===== config.mk =====
export PLATFORM = ihp-sg13g2
export DESIGN_NAME = lif_param_serializer
export DESIGN_NICKNAME = d
export VERILOG_FILES = /design/src/rtl/lif_param_serializer.sv
export SDC_FILE = /design/constraint.sdc
export NUM_CORES = 1
export LEC_CHECK = 0
export ABC_AREA = 1
export BUFFER_PORTS_ARGS = -buffer_cell sg13g2_buf_2
export CAP_MARGIN = 20
export CORE_ASPECT_RATIO = 1.75
export CORE_MARGIN = 22
export CORE_UTILIZATION = 56
export CTS_CLUSTER_SIZE = 6
export DETAILED_ROUTE_END_ITERATION = 7
export PLACE_DENSITY = 0.85
export REMOVE_ABC_BUFFERS = 1
export SLEW_MARGIN = 15
export SYNTH_ARGS = -nofsm -noshare
export SYNTH_HDL_FRONTEND = slang
export SYNTH_SLANG_ARGS = --single-unit

===== constraint.sdc =====
create_clock -name clk -period 2.61 [get_ports clk]
set_input_delay 0.261 -clock clk [delete_from_list [all_inputs] [get_ports clk]]
set_output_delay 0.261 -clock clk [all_outputs]
set_load 0.01 [all_outputs]

===== src/rtl/lif_param_serializer.sv =====
// lif_param_serializer
//   Serialises one 48-bit LIF neuron parameter frame to the parameter loader.
//   A frame is one PREAMBLE cycle, then 48 data cycles (MSB first), both with
//   load_enable_out high. It ends with GAP_CYCLES cycles with load_enable_out
//   low, which return the loader to IDLE. After the gap the block re-enters
//   IDLE and pulses done. Every output is registered and changes on the same
//   edge as the state it belongs to.
//
// Parameters
//   GAP_CYCLES      enable-qualified low cycles after a frame (1..15)
// Ports
//   clk             system clock, rising edge
//   reset           synchronous, active-high; overrides enable and start
//   enable          clock-enable for state, counters and outputs
//   start           request one frame (ignored while busy)
//   weight_a        [2:0] weight A
//   leak_rate_1/2   [7:0] leak rates
//   threshold       [7:0] firing threshold
//   leak_cycles_1/2 [3:0] leak periods
//   serial_data_out serial data, MSB first
//   load_enable_out frame-valid strobe to the loader
//   busy            high whenever the state is not IDLE
//   done            one-clk pulse when the frame completes
module lif_param_serializer #(
    parameter int unsigned GAP_CYCLES = 2
) (
    input  logic       clk,
    input  logic       reset,
    input  logic       enable,
    input  logic       start,
    input  logic [2:0] weight_a,
    input  logic [7:0] leak_rate_1,
    input  logic [7:0] leak_rate_2,
    input  logic [7:0] threshold,
    input  logic [3:0] leak_cycles_1,
    input  logic [3:0] leak_cycles_2,
    output logic       serial_data_out,
    output logic       load_enable_out,
    output logic       busy,
    output logic       done
);

    typedef enum logic [1:0] {
        IDLE     = 2'd0,
        PREAMBLE = 2'd1,
        SHIFT    = 2'd2,
        GAP      = 2'd3
    } state_t;

    localparam logic [5:0] LAST_BIT = 6'd47;
    localparam logic [3:0] LAST_GAP = 4'(GAP_CYCLES - 1);

    state_t      state;
    logic [5:0]  bit_count;
    logic [3:0]  gap_count;
    logic [47:0] shift_reg;
    logic [47:0] frame;

    always_comb begin
        frame = {5'b0, weight_a, leak_rate_1, leak_rate_2, threshold,
                 4'b0, leak_cycles_1, 4'b0, leak_cycles_2};
    end

    // The shift register is consumed from its MSB, so the bit presented in
    // SHIFT with counter value n is frame bit 47-n.
    always_ff @(posedge clk) begin
        if (reset) begin
            state           <= IDLE;
            bit_count       <= '0;
            gap_count       <= '0;
            shift_reg       <= '0;
            serial_data_out <= 1'b0;
            load_enable_out <= 1'b0;
            busy            <= 1'b0;
            done            <= 1'b0;
        end else begin
            done <= 1'b0;
            if (enable) begin
                case (state)
                    IDLE: begin
                        serial_data_out <= 1'b0;
                        if (start) begin
                            shift_reg       <= frame;
                            state           <= PREAMBLE;
                            load_enable_out <= 1'b1;
                            busy            <= 1'b1;
                        end else begin
                            load_enable_out <= 1'b0;
                            busy            <= 1'b0;
                        end
                    end
                    PREAMBLE: begin
                        state           <= SHIFT;
                        bit_count       <= '0;
                        load_enable_out <= 1'b1;
                        serial_data_out <= shift_reg[47];
                        shift_reg       <= {shift_reg[46:0], 1'b0};
                    end
                    SHIFT: begin
                        if (bit_count == LAST_BIT) begin
                            state           <= GAP;
                            gap_count       <= '0;
                            load_enable_out <= 1'b0;
                            serial_data_out <= 1'b0;
                        end else begin
                            bit_count       <= bit_count + 6'd1;
                            load_enable_out <= 1'b1;
                            serial_data_out <= shift_reg[47];
                            shift_reg       <= {shift_reg[46:0], 1'b0};
                        end
                    end
                    GAP: begin
                        load_enable_out <= 1'b0;
                        serial_data_out <= 1'b0;
                        if (gap_count == LAST_GAP) begin
                            state     <= IDLE;
                            gap_count <= '0;
                            busy      <= 1'b0;
                            done      <= 1'b1;
                        end else begin
                            gap_count <= gap_count + 4'd1;
                        end
                    end
                    default: begin
                        state           <= IDLE;
                        load_enable_out <= 1'b0;
                        serial_data_out <= 1'b0;
                        busy            <= 1'b0;
                    end
                endcase
            end
        end
    end

endmodule


===== ihp-sg13g2_excerpts/config.mk =====
# Excerpt of ihp-sg13g2/config.mk
# The design's config.mk overrides what is set with ?=.
export DONT_USE_CELLS += \
sg13g2_lgcp_1 \
sg13g2_sighold \
sg13g2_slgcp_1 \
sg13g2_dfrbp_2
export MIN_ROUTING_LAYER    ?= Metal2
export MAX_ROUTING_LAYER    ?= Metal5

===== ihp-sg13g2_excerpts/tech.lef =====
# Excerpt of ihp-sg13g2/lef/sg13g2_tech.lef
LAYER Metal1
  TYPE ROUTING ;
  DIRECTION HORIZONTAL ;
  PITCH 0.42 ;
  WIDTH 0.16 ;
END Metal1
LAYER Metal2
  TYPE ROUTING ;
  DIRECTION VERTICAL ;
  PITCH 0.48 ;
  WIDTH 0.20 ;
END Metal2
LAYER Metal3
  TYPE ROUTING ;
  DIRECTION HORIZONTAL ;
  PITCH 0.42 ;
  WIDTH 0.20 ;
END Metal3
LAYER Metal4
  TYPE ROUTING ;
  DIRECTION VERTICAL ;
  PITCH 0.48 ;
  WIDTH 0.20 ;
END Metal4
LAYER Metal5
  TYPE ROUTING ;
  DIRECTION HORIZONTAL ;
  PITCH 0.42 ;
  WIDTH 0.20 ;
END Metal5
# Excerpt of ihp-sg13g2/lef/sg13g2_stdcell.lef
SITE CoreSite
  CLASS CORE ;
  SIZE 0.48 BY 3.78 ;
END CoreSite

===== ihp-sg13g2_excerpts/setRC.tcl =====
# Excerpt of ihp-sg13g2/setRC.tcl
# Resistance in kohm and capacitance in pF, per um of wire. Final timing uses extracted values instead.
set_layer_rc -layer Metal2 -resistance 2.53519E-03 -capacitance 1.69121E-04
set_layer_rc -layer Metal3 -resistance 1.54329E-03 -capacitance 1.82832E-04
set_layer_rc -layer Metal4 -resistance 6.31424E-04 -capacitance 1.66454E-04
set_layer_rc -layer Metal5 -resistance 6.84051E-04 -capacitance 8.57431E-05
set_wire_rc -signal -resistance 2.07259E-03 -capacitance 1.73072E-04
set_wire_rc -clock -resistance 2.48603E-03 -capacitance 1.44812E-04

===== ihp-sg13g2_excerpts/cells.lib =====
/* Parts of the Liberty data used for synthesis and timing (excerpt, values as in the source).
   Cells: for some kinds of gate, the type with the most total area after synthesis. It also covers
   part of the worst setup path after synthesis. Some of that path's arcs have their delay table, in
   full. Other cells, attributes and tables are omitted. */
/* ihp-sg13g2/lib/sg13g2_stdcell_typ_1p20V_25C.lib */
library (sg13g2_stdcell_typ_1p20V_25C) {
  delay_model : table_lookup;
  capacitive_load_unit (1,pf);
  leakage_power_unit : "1pW";
  time_unit : "1ns";
  voltage_unit : "1V";
  nom_temperature : 25;
  nom_voltage : 1.2;
  operating_conditions (sg13g2_stdcell_typ_1p20V_25C) {
    process : 1;
    temperature : 25;
    voltage : 1.2;
  }
  lu_table_template (TIMING_DELAY_7x7ds1) {
    variable_1 : input_net_transition;
    variable_2 : total_output_net_capacitance;
  }
  cell (sg13g2_a21oi_1) {
    area : 9.072;
    cell_leakage_power : 114.477;
    pin (Y) {
      direction : "output";
      function : "!((A1*A2)+B1)";
      max_capacitance : 0.3;
    }
    pin (A1) {
      direction : "input";
      capacitance : 0.00301392;
    }
    pin (A2) {
      direction : "input";
      capacitance : 0.00304949;
    }
    pin (B1) {
      direction : "input";
      capacitance : 0.00287829;
    }
  }
  cell (sg13g2_buf_1) {
    area : 7.2576;
    pin (X) {
      direction : "output";
      function : "A";
      max_capacitance : 0.3;
      timing () {
        related_pin : "A";
        timing_sense : positive_unate;
        timing_type : combinational;
        cell_rise (TIMING_DELAY_7x7ds1) {
          index_1 ("0.0186, 0.0966, 0.174, 0.3294, 0.6408, 1.263, 2.5074");
          index_2 ("0.001, 0.0234, 0.039, 0.0648, 0.108, 0.18, 0.3");
          values ( \
            "0.0497009, 0.115315, 0.158891, 0.230819, 0.350969, 0.551218, 0.884669", \
            "0.0829743, 0.149228, 0.192875, 0.26469, 0.385024, 0.585176, 0.91895", \
            "0.103788, 0.170779, 0.214343, 0.286279, 0.406452, 0.606907, 0.940268", \
            "0.132908, 0.202704, 0.246186, 0.317797, 0.437829, 0.63809, 0.971759", \
            "0.172056, 0.249008, 0.292117, 0.363637, 0.483223, 0.683356, 1.01661", \
            "0.224761, 0.315172, 0.358203, 0.429152, 0.5489, 0.747993, 1.08054", \
            "0.295565, 0.406667, 0.45348, 0.525325, 0.64542, 0.845755, 1.1786" \
          );
        }
      }
    }
    pin (A) {
      direction : "input";
      capacitance : 0.00226339;
    }
  }
  cell (sg13g2_dfrbpq_1) {
    area : 48.9888;
    cell_leakage_power : 510.516;
    pin (Q) {
      direction : "output";
      function : "IQ";
      max_capacitance : 0.3;
    }
    pin (CLK) {
      direction : "input";
      capacitance : 0.00276968;
    }
    pin (D) {
      direction : "input";
      capacitance : 0.00141962;
    }
    pin (RESET_B) {
      direction : "input";
      capacitance : 0.00508666;
    }
    ff (IQ,IQN) {
      clear : "RESET_B'";
      clocked_on : "CLK";
      next_state : "D";
    }
  }
  cell (sg13g2_inv_1) {
    area : 5.4432;
    pin (Y) {
      direction : "output";
      function : "!(A)";
      max_capacitance : 0.3;
      timing () {
        related_pin : "A";
        timing_sense : negative_unate;
        timing_type : combinational;
        cell_fall (TIMING_DELAY_7x7ds1) {
          index_1 ("0.0186, 0.0966, 0.174, 0.3294, 0.6408, 1.263, 2.5074");
          index_2 ("0.001, 0.0234, 0.039, 0.0648, 0.108, 0.18, 0.3");
          values ( \
            "0.0198838, 0.0721482, 0.106608, 0.163526, 0.258838, 0.417664, 0.68239", \
            "0.0396842, 0.11785, 0.155482, 0.21366, 0.309006, 0.467732, 0.732414", \
            "0.0504068, 0.151895, 0.196172, 0.259858, 0.357974, 0.517016, 0.781368", \
            "0.0639681, 0.20284, 0.259958, 0.33725, 0.447722, 0.613551, 0.87889", \
            "0.0825663, 0.278092, 0.355484, 0.457674, 0.59548, 0.788178, 1.07181", \
            "0.10692, 0.382434, 0.493138, 0.633677, 0.820791, 1.06594, 1.40599", \
            "0.138582, 0.518518, 0.678865, 0.883179, 1.1421, 1.4823, 1.92415" \
          );
        }
      }
    }
    pin (A) {
      direction : "input";
      capacitance : 0.00286745;
    }
  }
  cell (sg13g2_nand2_1) {
    area : 7.2576;
    cell_leakage_power : 81.2456;
    pin (Y) {
      direction : "output";
      function : "!(A*B)";
      max_capacitance : 0.3;
    }
    pin (A) {
      direction : "input";
      capacitance : 0.00288593;
    }
    pin (B) {
      direction : "input";
      capacitance : 0.00297812;
    }
  }
  cell (sg13g2_nor2_1) {
    area : 7.2576;
    cell_leakage_power : 82.9235;
    pin (Y) {
      direction : "output";
      function : "!(A+B)";
      max_capacitance : 0.3;
      timing () {
        related_pin : "A";
        timing_sense : negative_unate;
        timing_type : combinational;
        cell_rise (TIMING_DELAY_7x7ds1) {
          index_1 ("0.0186, 0.0966, 0.174, 0.3294, 0.6408, 1.263, 2.5074");
          index_2 ("0.001, 0.0234, 0.039, 0.0648, 0.108, 0.18, 0.3");
          values ( \
            "0.0419479, 0.172917, 0.262696, 0.410879, 0.65908, 1.07259, 1.76256", \
            "0.0656106, 0.20404, 0.294121, 0.442904, 0.691418, 1.10509, 1.79543", \
            "0.078468, 0.231196, 0.322426, 0.471306, 0.720053, 1.13415, 1.82326", \
            "0.0942048, 0.278964, 0.376611, 0.528871, 0.778382, 1.19248, 1.88214", \
            "0.113173, 0.354733, 0.468592, 0.635964, 0.89528, 1.31255, 2.0027", \
            "0.138483, 0.462657, 0.607311, 0.806095, 1.09842, 1.54006, 2.23976", \
            "0.171975, 0.607649, 0.801928, 1.06065, 1.41535, 1.92632, 2.68189" \
          );
        }
      }
    }
    pin (A) {
      direction : "input";
      capacitance : 0.00304068;
    }
    pin (B) {
      direction : "input";
      capacitance : 0.00291906;
    }
  }
}

* Yosys cells after proc, flatten, opt, wreduce, memory -nomap -nowiden
Index checks and enable logic that the tools add are counted.
** Cells by class
- Add/subtract/negate cells :: 2
- Equal/unequal tests :: 9
- Multiplexer cells :: 20
- Bitwise logic cells :: 2
- Reduce and logical (&&, ||, !) cells :: 12
** Operators by type and width (number)
- $pmux 48 s3 :: 1
- $mux 48 :: 2
- $pmux 6 s2 :: 1
- $reduce_and 3->1 :: 3
- $mux 4 :: 2
- $ne 2x2->1 const B :: 4
- $pmux 2 s4 :: 1
- $pmux 4 s2 :: 1
- $reduce_and 4->1 :: 2
- $add 6x1->6 const B :: 1
- $eq 6x6->1 const B :: 1
- $mux 2 :: 3
- $mux 6 :: 1
- $reduce_bool 2->1 :: 3
- $mux 1 :: 5
- $add 4x1->4 const B :: 1
- $eq 2x2->1 const B :: 2
- $eq 4x1->1 const B :: 1
- $pmux 1 s4 :: 1
- $pmux 1 s3 :: 1
- $reduce_bool 3->1 :: 1
- $reduce_or 3->1 :: 1
- $eq 2x1->1 const B :: 1
- $logic_not 2->1 :: 1
- other kinds (3) :: 4
** Storage, ports and cells
- Flip-flop bits (word level) :: 64
- Bits of input ports :: 39
- Output and inout bits :: 4
- Word-level logic and storage cells :: 53

* Longest topological paths before layout
- Depth in word-level cells :: 3
- Mapped depth :: 11
- Gate-level depth less buffers :: 9

* Worst setup path after synthesis
No wires, ideal clock.
- Path kind :: input to register
- Start point :: in enable
- End point :: reg shift_reg[3]
- Library setup time :: 0.121 ns
- Arrival time :: 0.979 ns
- Data required time :: 2.489 ns
- Slack :: 1.510 ns
- Cell stages on the path :: 10
- Buffers on the path :: 4
- Cells stage by stage :: buf_2 > inv_1 > a21oi_1 > buf_1 > nand2_2 > inv_2 > buf_8 > buf_4 > nor2_1 > nor2_1
** On the way
- Longest elaborated chain between the ends :: 1
** Ends and longest elaborated chain
- from (decl) :: RTL line 29 : input logic enable,
- $reduce_and 4->1 (no source line)
- to (signal assigned) :: RTL line 83 : shift_reg <= frame;
- to (signal assigned) :: RTL line 97 : shift_reg <= {shift_reg[46:0], 1'b0};
- to (signal assigned) :: RTL line 109 : shift_reg <= {shift_reg[46:0], 1'b0};
- to (decl) :: RTL line 56 : logic [47:0] shift_reg;
Every way passes these cells.
A chain may end at the register's enable or synchronous reset.

* Final worst setup path
- Start point :: reg bit_count[0]
- End point :: reg shift_reg[38]
** On the way
- Longest elaborated chain between the ends :: 3
** Ends and longest elaborated chain
- from (decl) :: RTL line 54 : logic [5:0] bit_count;
- from (signal assigned) :: RTL line 106 : bit_count <= bit_count + 6'd1;
- $eq 6x6->1 :: RTL line 100 : if (bit_count == LAST_BIT) begin
- $ne 2x2->1 (no source line)
- $reduce_and 4->1 (no source line)
Every way passes these cells.

* Use of the excerpt's cells after synthesis
** Instances and area
- dfrbpq_1 :: number 64, area of all instances 3135.3 sq um
- nor2_1 :: number 110, area of all instances 798.3 sq um
- nand2_1 :: number 87, area of all instances 631.4 sq um
- a21oi_1 :: number 49, area of all instances 444.5 sq um
- buf_1 :: number 21, area of all instances 152.4 sq um
- inv_1 :: number 11, area of all instances 59.9 sq um
- other types (15) :: number 133, area of all instances 1291.9 sq um
- total :: number 475, area of all instances 6513.7 sq um

* Cell delays on the worst setup path before layout
No wires, ideal clock.
** Launch
- Path kind :: input to register
- Input arrival :: 0.2610 ns
** Arcs
- buf_2 :: timing arc A to X, edge in and out rise to rise, slew at the input 0.0000 ns, fanout 9, load 0.0279 pF, arc delay 0.0881 ns, output arrival 0.3491 ns
- inv_1 :: timing arc A to Y, edge in and out rise to fall, slew at the input 0.0668 ns, fanout 4, load 0.0115 pF, arc delay 0.0642 ns, output arrival 0.4133 ns
- a21oi_1 :: timing arc B1 to Y, edge in and out fall to rise, slew at the input 0.0496 ns, fanout 1, load 0.0023 pF, arc delay 0.0630 ns, output arrival 0.4762 ns
- buf_1 :: timing arc A to X, edge in and out rise to rise, slew at the input 0.0514 ns, fanout 7, load 0.0209 pF, arc delay 0.1222 ns, output arrival 0.5985 ns
- nand2_2 :: timing arc B to Y, edge in and out rise to fall, slew at the input 0.0940 ns, fanout 2, load 0.0086 pF, arc delay 0.0752 ns, output arrival 0.6737 ns
- inv_2 :: timing arc A to Y, edge in and out fall to rise, slew at the input 0.0453 ns, fanout 3, load 0.0140 pF, arc delay 0.0448 ns, output arrival 0.7185 ns
- buf_8 :: timing arc A to X, edge in and out rise to rise, slew at the input 0.0402 ns, fanout 10, load 0.0317 pF, arc delay 0.0784 ns, output arrival 0.7969 ns
- buf_4 :: timing arc A to X, edge in and out rise to rise, slew at the input 0.0301 ns, fanout 10, load 0.0299 pF, arc delay 0.1007 ns, output arrival 0.8976 ns
- nor2_1 :: timing arc B to Y, edge in and out rise to fall, slew at the input 0.0470 ns, fanout 1, load 0.0031 pF, arc delay 0.0353 ns, output arrival 0.9329 ns
- nor2_1 :: timing arc A to Y, edge in and out fall to rise, slew at the input 0.0242 ns, fanout 1, load 0.0014 pF, arc delay 0.0460 ns, output arrival 0.9789 ns
** End of the path
- Arrival time :: 0.9789 ns
- Data required time :: 2.4892 ns
- Slack :: 1.5103 ns

==> impl_metrics.py <==
metrics = {
    "sta": {
        "worst_pin_slew_ps": 302.9,
        "setup-violations-final": 0,
        "max_freq_mhz": 612.6,
        "relSlewSlack_pct": 87.92,
        "layout_setup_ws_ps": 977.6,
        "tns_ps": 0,
        "rsz0062_at_grt": "false",
        "fin_skew_ps": 5.200,
        "hold_viol_final": 0,
        "maxSlewViolCount": 0,
        "min_period_ps": 1632,
        "drv_fanout": 1,
        "fin_crit_sh_pct": 62.55,
    },
    "drt": {
        "routed.top_layer": "Metal4",
        "avgRoutedWirePerCell_um": 19.50,
        "vias": 3285,
        "wl_um": 11840,
        "firstDrtPassIters": 4,
        "drt_iter0_markers": 245,
        "drtAntennaViolNets": 0,
        "drt-metal2-wl_um": 7159,
        "drc_errors": 0,
        "wl_metal3_um": 4125,
        "via_per_inst": 5.412,
        "dr_wl_metal4_um": 551,
    },
    "floorplan": {
        "nWellTaps": 0,
        "rows": 37,
        "io_pins": 43,
        "die_h_um": 186.7,
        "dieArea_um2": 23430,
        "core_um2": 11350,
        "die_w_um": 125.5,
        "initial_core_util_pct": 57.41,
    },
    "place": {
        "dp_slack_ps": 963.7,
        "globalplace.congestion": 0.5112,
        "hpwl_um": 8935,
        "portBuffers": 42,
    },
    "worst_hold_path": {
        "hp-class": "input port to flop",
    },
    "layout": {
        "fin_nets": 648,
        "drive_gt1_share_pct": 11.20,
        "synthToLayoutAreaGrowth_pct": 24.32,
        "n_antenna_cell": 0,
        "layout_commonest_cell": "nor2_1",
        "largest_reg_flops": 48,
        "layout_common_cells": "nor2_1 (110), nand2_1 (87), dfrbpq_1 (64), tiehi (64), nand3_1 (59)",
    },
    "critical_path": {
        "crit_fanout": 8,
        "cp-end-kind": "flop",
        "worstPathArrival_ps": 1810,
        "worst_ep_required_time_ps": 2790,
        "worstSetupPathType": "flop to flop",
        "cp-start-kind": "flop",
    },
    "logic_synthesis": {
        "yosys_warnings": 1,
        "ys_types": 21,
        "synthCells": 475,
        "avgSynthCellArea_um2": 13.71,
        "synth_seq_cells": 64,
        "synth-seq-area-share_pct": 48.13,
        "syn_area_um2": 6514,
    },
    "cts": {
        "postCtsHoldBufs": 0,
        "cts_setup_buffers": 0,
        "cts_root_buf": "buf_8",
        "cts_buffer_depth": 2,
        "clk_latency_ps": 290,
        "htreeDepth": 4,
        "cts_resized": 0,
        "cts_tree": "built",
        "cts_made_buffers": 17,
        "path_clk_slew_ps": 30,
        "clock_sinks": 64,
    },
    "power_and_ir_drop": {
        "power_frac_comb_pct": 10.2,
        "p_int_uw": 2472,
        "switching_share_pct": 18.06,
        "p_clk_share_pct": 41.5,
        "leakagePower_uw": 0.2449,
        "p_switching_uw": 545.0,
        "pwr-share-seq_pct": 48.3,
        "max-vdd-ir-drop_mv": 10.24,
        "p_per_area_nw_per_um2": 372.6,
    },
    "global_routing": {
        "grt_remaining_overflow": 0,
        "grt_max_degree": 17,
        "antenna_found_initial": 0,
        "grtUsageTotal_pct": 7.539,
        "grt_pass1_vias": 3207,
        "grt_pass1_wl_um": 19490,
    },
    "status": {
        "status": "complete, but fails checks",
        "failed_checks": "max-fanout violations",
    },
    "run": {
        "cap_viol_max_count": 0,
    },
}
==> worst max-delay path, cell delays in order, from the launching register on <==
cell,delay [ps]
dfrbpq_1,210
nand2_2,70
nor2b_2,90
nand3_1,150
nand2_2,130
nand2_2,140
nand2_2,70
inv_2,60
buf_1,140
buf_1,160
buf_1,160
nor2_1,90
nor2_1,50
==> metal layers <==
metal / track usage [%] / up-vias
Metal2: 23.00 / 1398
Metal5: 0 / -
Metal3: 9.025 / 107
Metal4: 0.08258 / 0
Metal1: - / 1780
==> cell usage after synthesis <==
cell,count,area [µm²]
nor2_1,110,798.3
nand2_1,87,631.4
dfrbpq_1,64,3135
nand3_1,59,535.2
a21oi_1,49,444.5
nor2b_1,39,353.8
buf_1,21,152.4
inv_1,11,59.88
nor3_1,7,63.50
buf_2,5,45.36
buf_4,5,72.58
nand2_2,5,54.43
nand4_1,3,32.66
buf_8,2,47.17
xnor2_1,2,29.03
and2_1,1,9.072
inv_2,1,7.258
nor2_2,1,10.89
nor2b_2,1,12.70
nor4_1,1,10.89
tiehi,1,7.258
==> worst paths after layout <==
kind                 from         endpoint  slack, ps  cells after the start
max reg2reg  bit_count[0]    shift_reg[38]        980                     12
max          bit_count[0]    shift_reg[38]        980                     12
min                 reset  load_enable_out        170                      2
min reg2reg  bit_count[5]     bit_count[5]        300                      2
==> kinds of logic (layout without fill, tap and decap cells) <==
kind of cell | count (synthesis) | after routing | synth area share [%]
xor gates and xnor gates | 2 | 2 | 0.4457
other | 1 | 64 | 0.1114
buffers and inverters | 45 | 114 | 5.905
and+or+nand+nor | 314 | 314 | 38.58
AOI/OAI and AO/OA | 49 | 49 | 6.825
DFF | 64 | 64 | 48.13
==> power by group through the flow <==
stage / Clock, µW / Combinational [µW] / Sequential (µW)
final: 1250 / 308 / 1460
after global routing: 1310 / 350 / 1460
after CTS: 1270 / 307 / 1460
after detailed placement: 0 / 302 / 1470
after global placement: 0 / 292 / 1470
after floorplan: 0 / 215 / 1460
==> final cells by class <==
cell class	instances	area, µm²
Fill cell	556	3248
Sequential cell	64	3135
Multi-Input combinational cell	365	2987
Clock buffer	17	749.3
Timing Repair Buffer	85	694.9
Tie cell	64	464.5
Inverter	12	67.13
==> metrics by stage <==
step,power (µW),hold slack [ps],instance area (µm²),util [%],std cells
final,3017,167.2,8098,71.37,607
after global routing,3121,158.5,8098,71.37,607
after CTS,3032,159.6,8098,71.37,607
after detailed placement,1770,292.6,7348,64.77,590
after global placement,1759,285.0,7348,64.77,590
after floorplan,1676,269.6,6653,-,505
No activity file was read; power rests on OpenSTA's default activity.
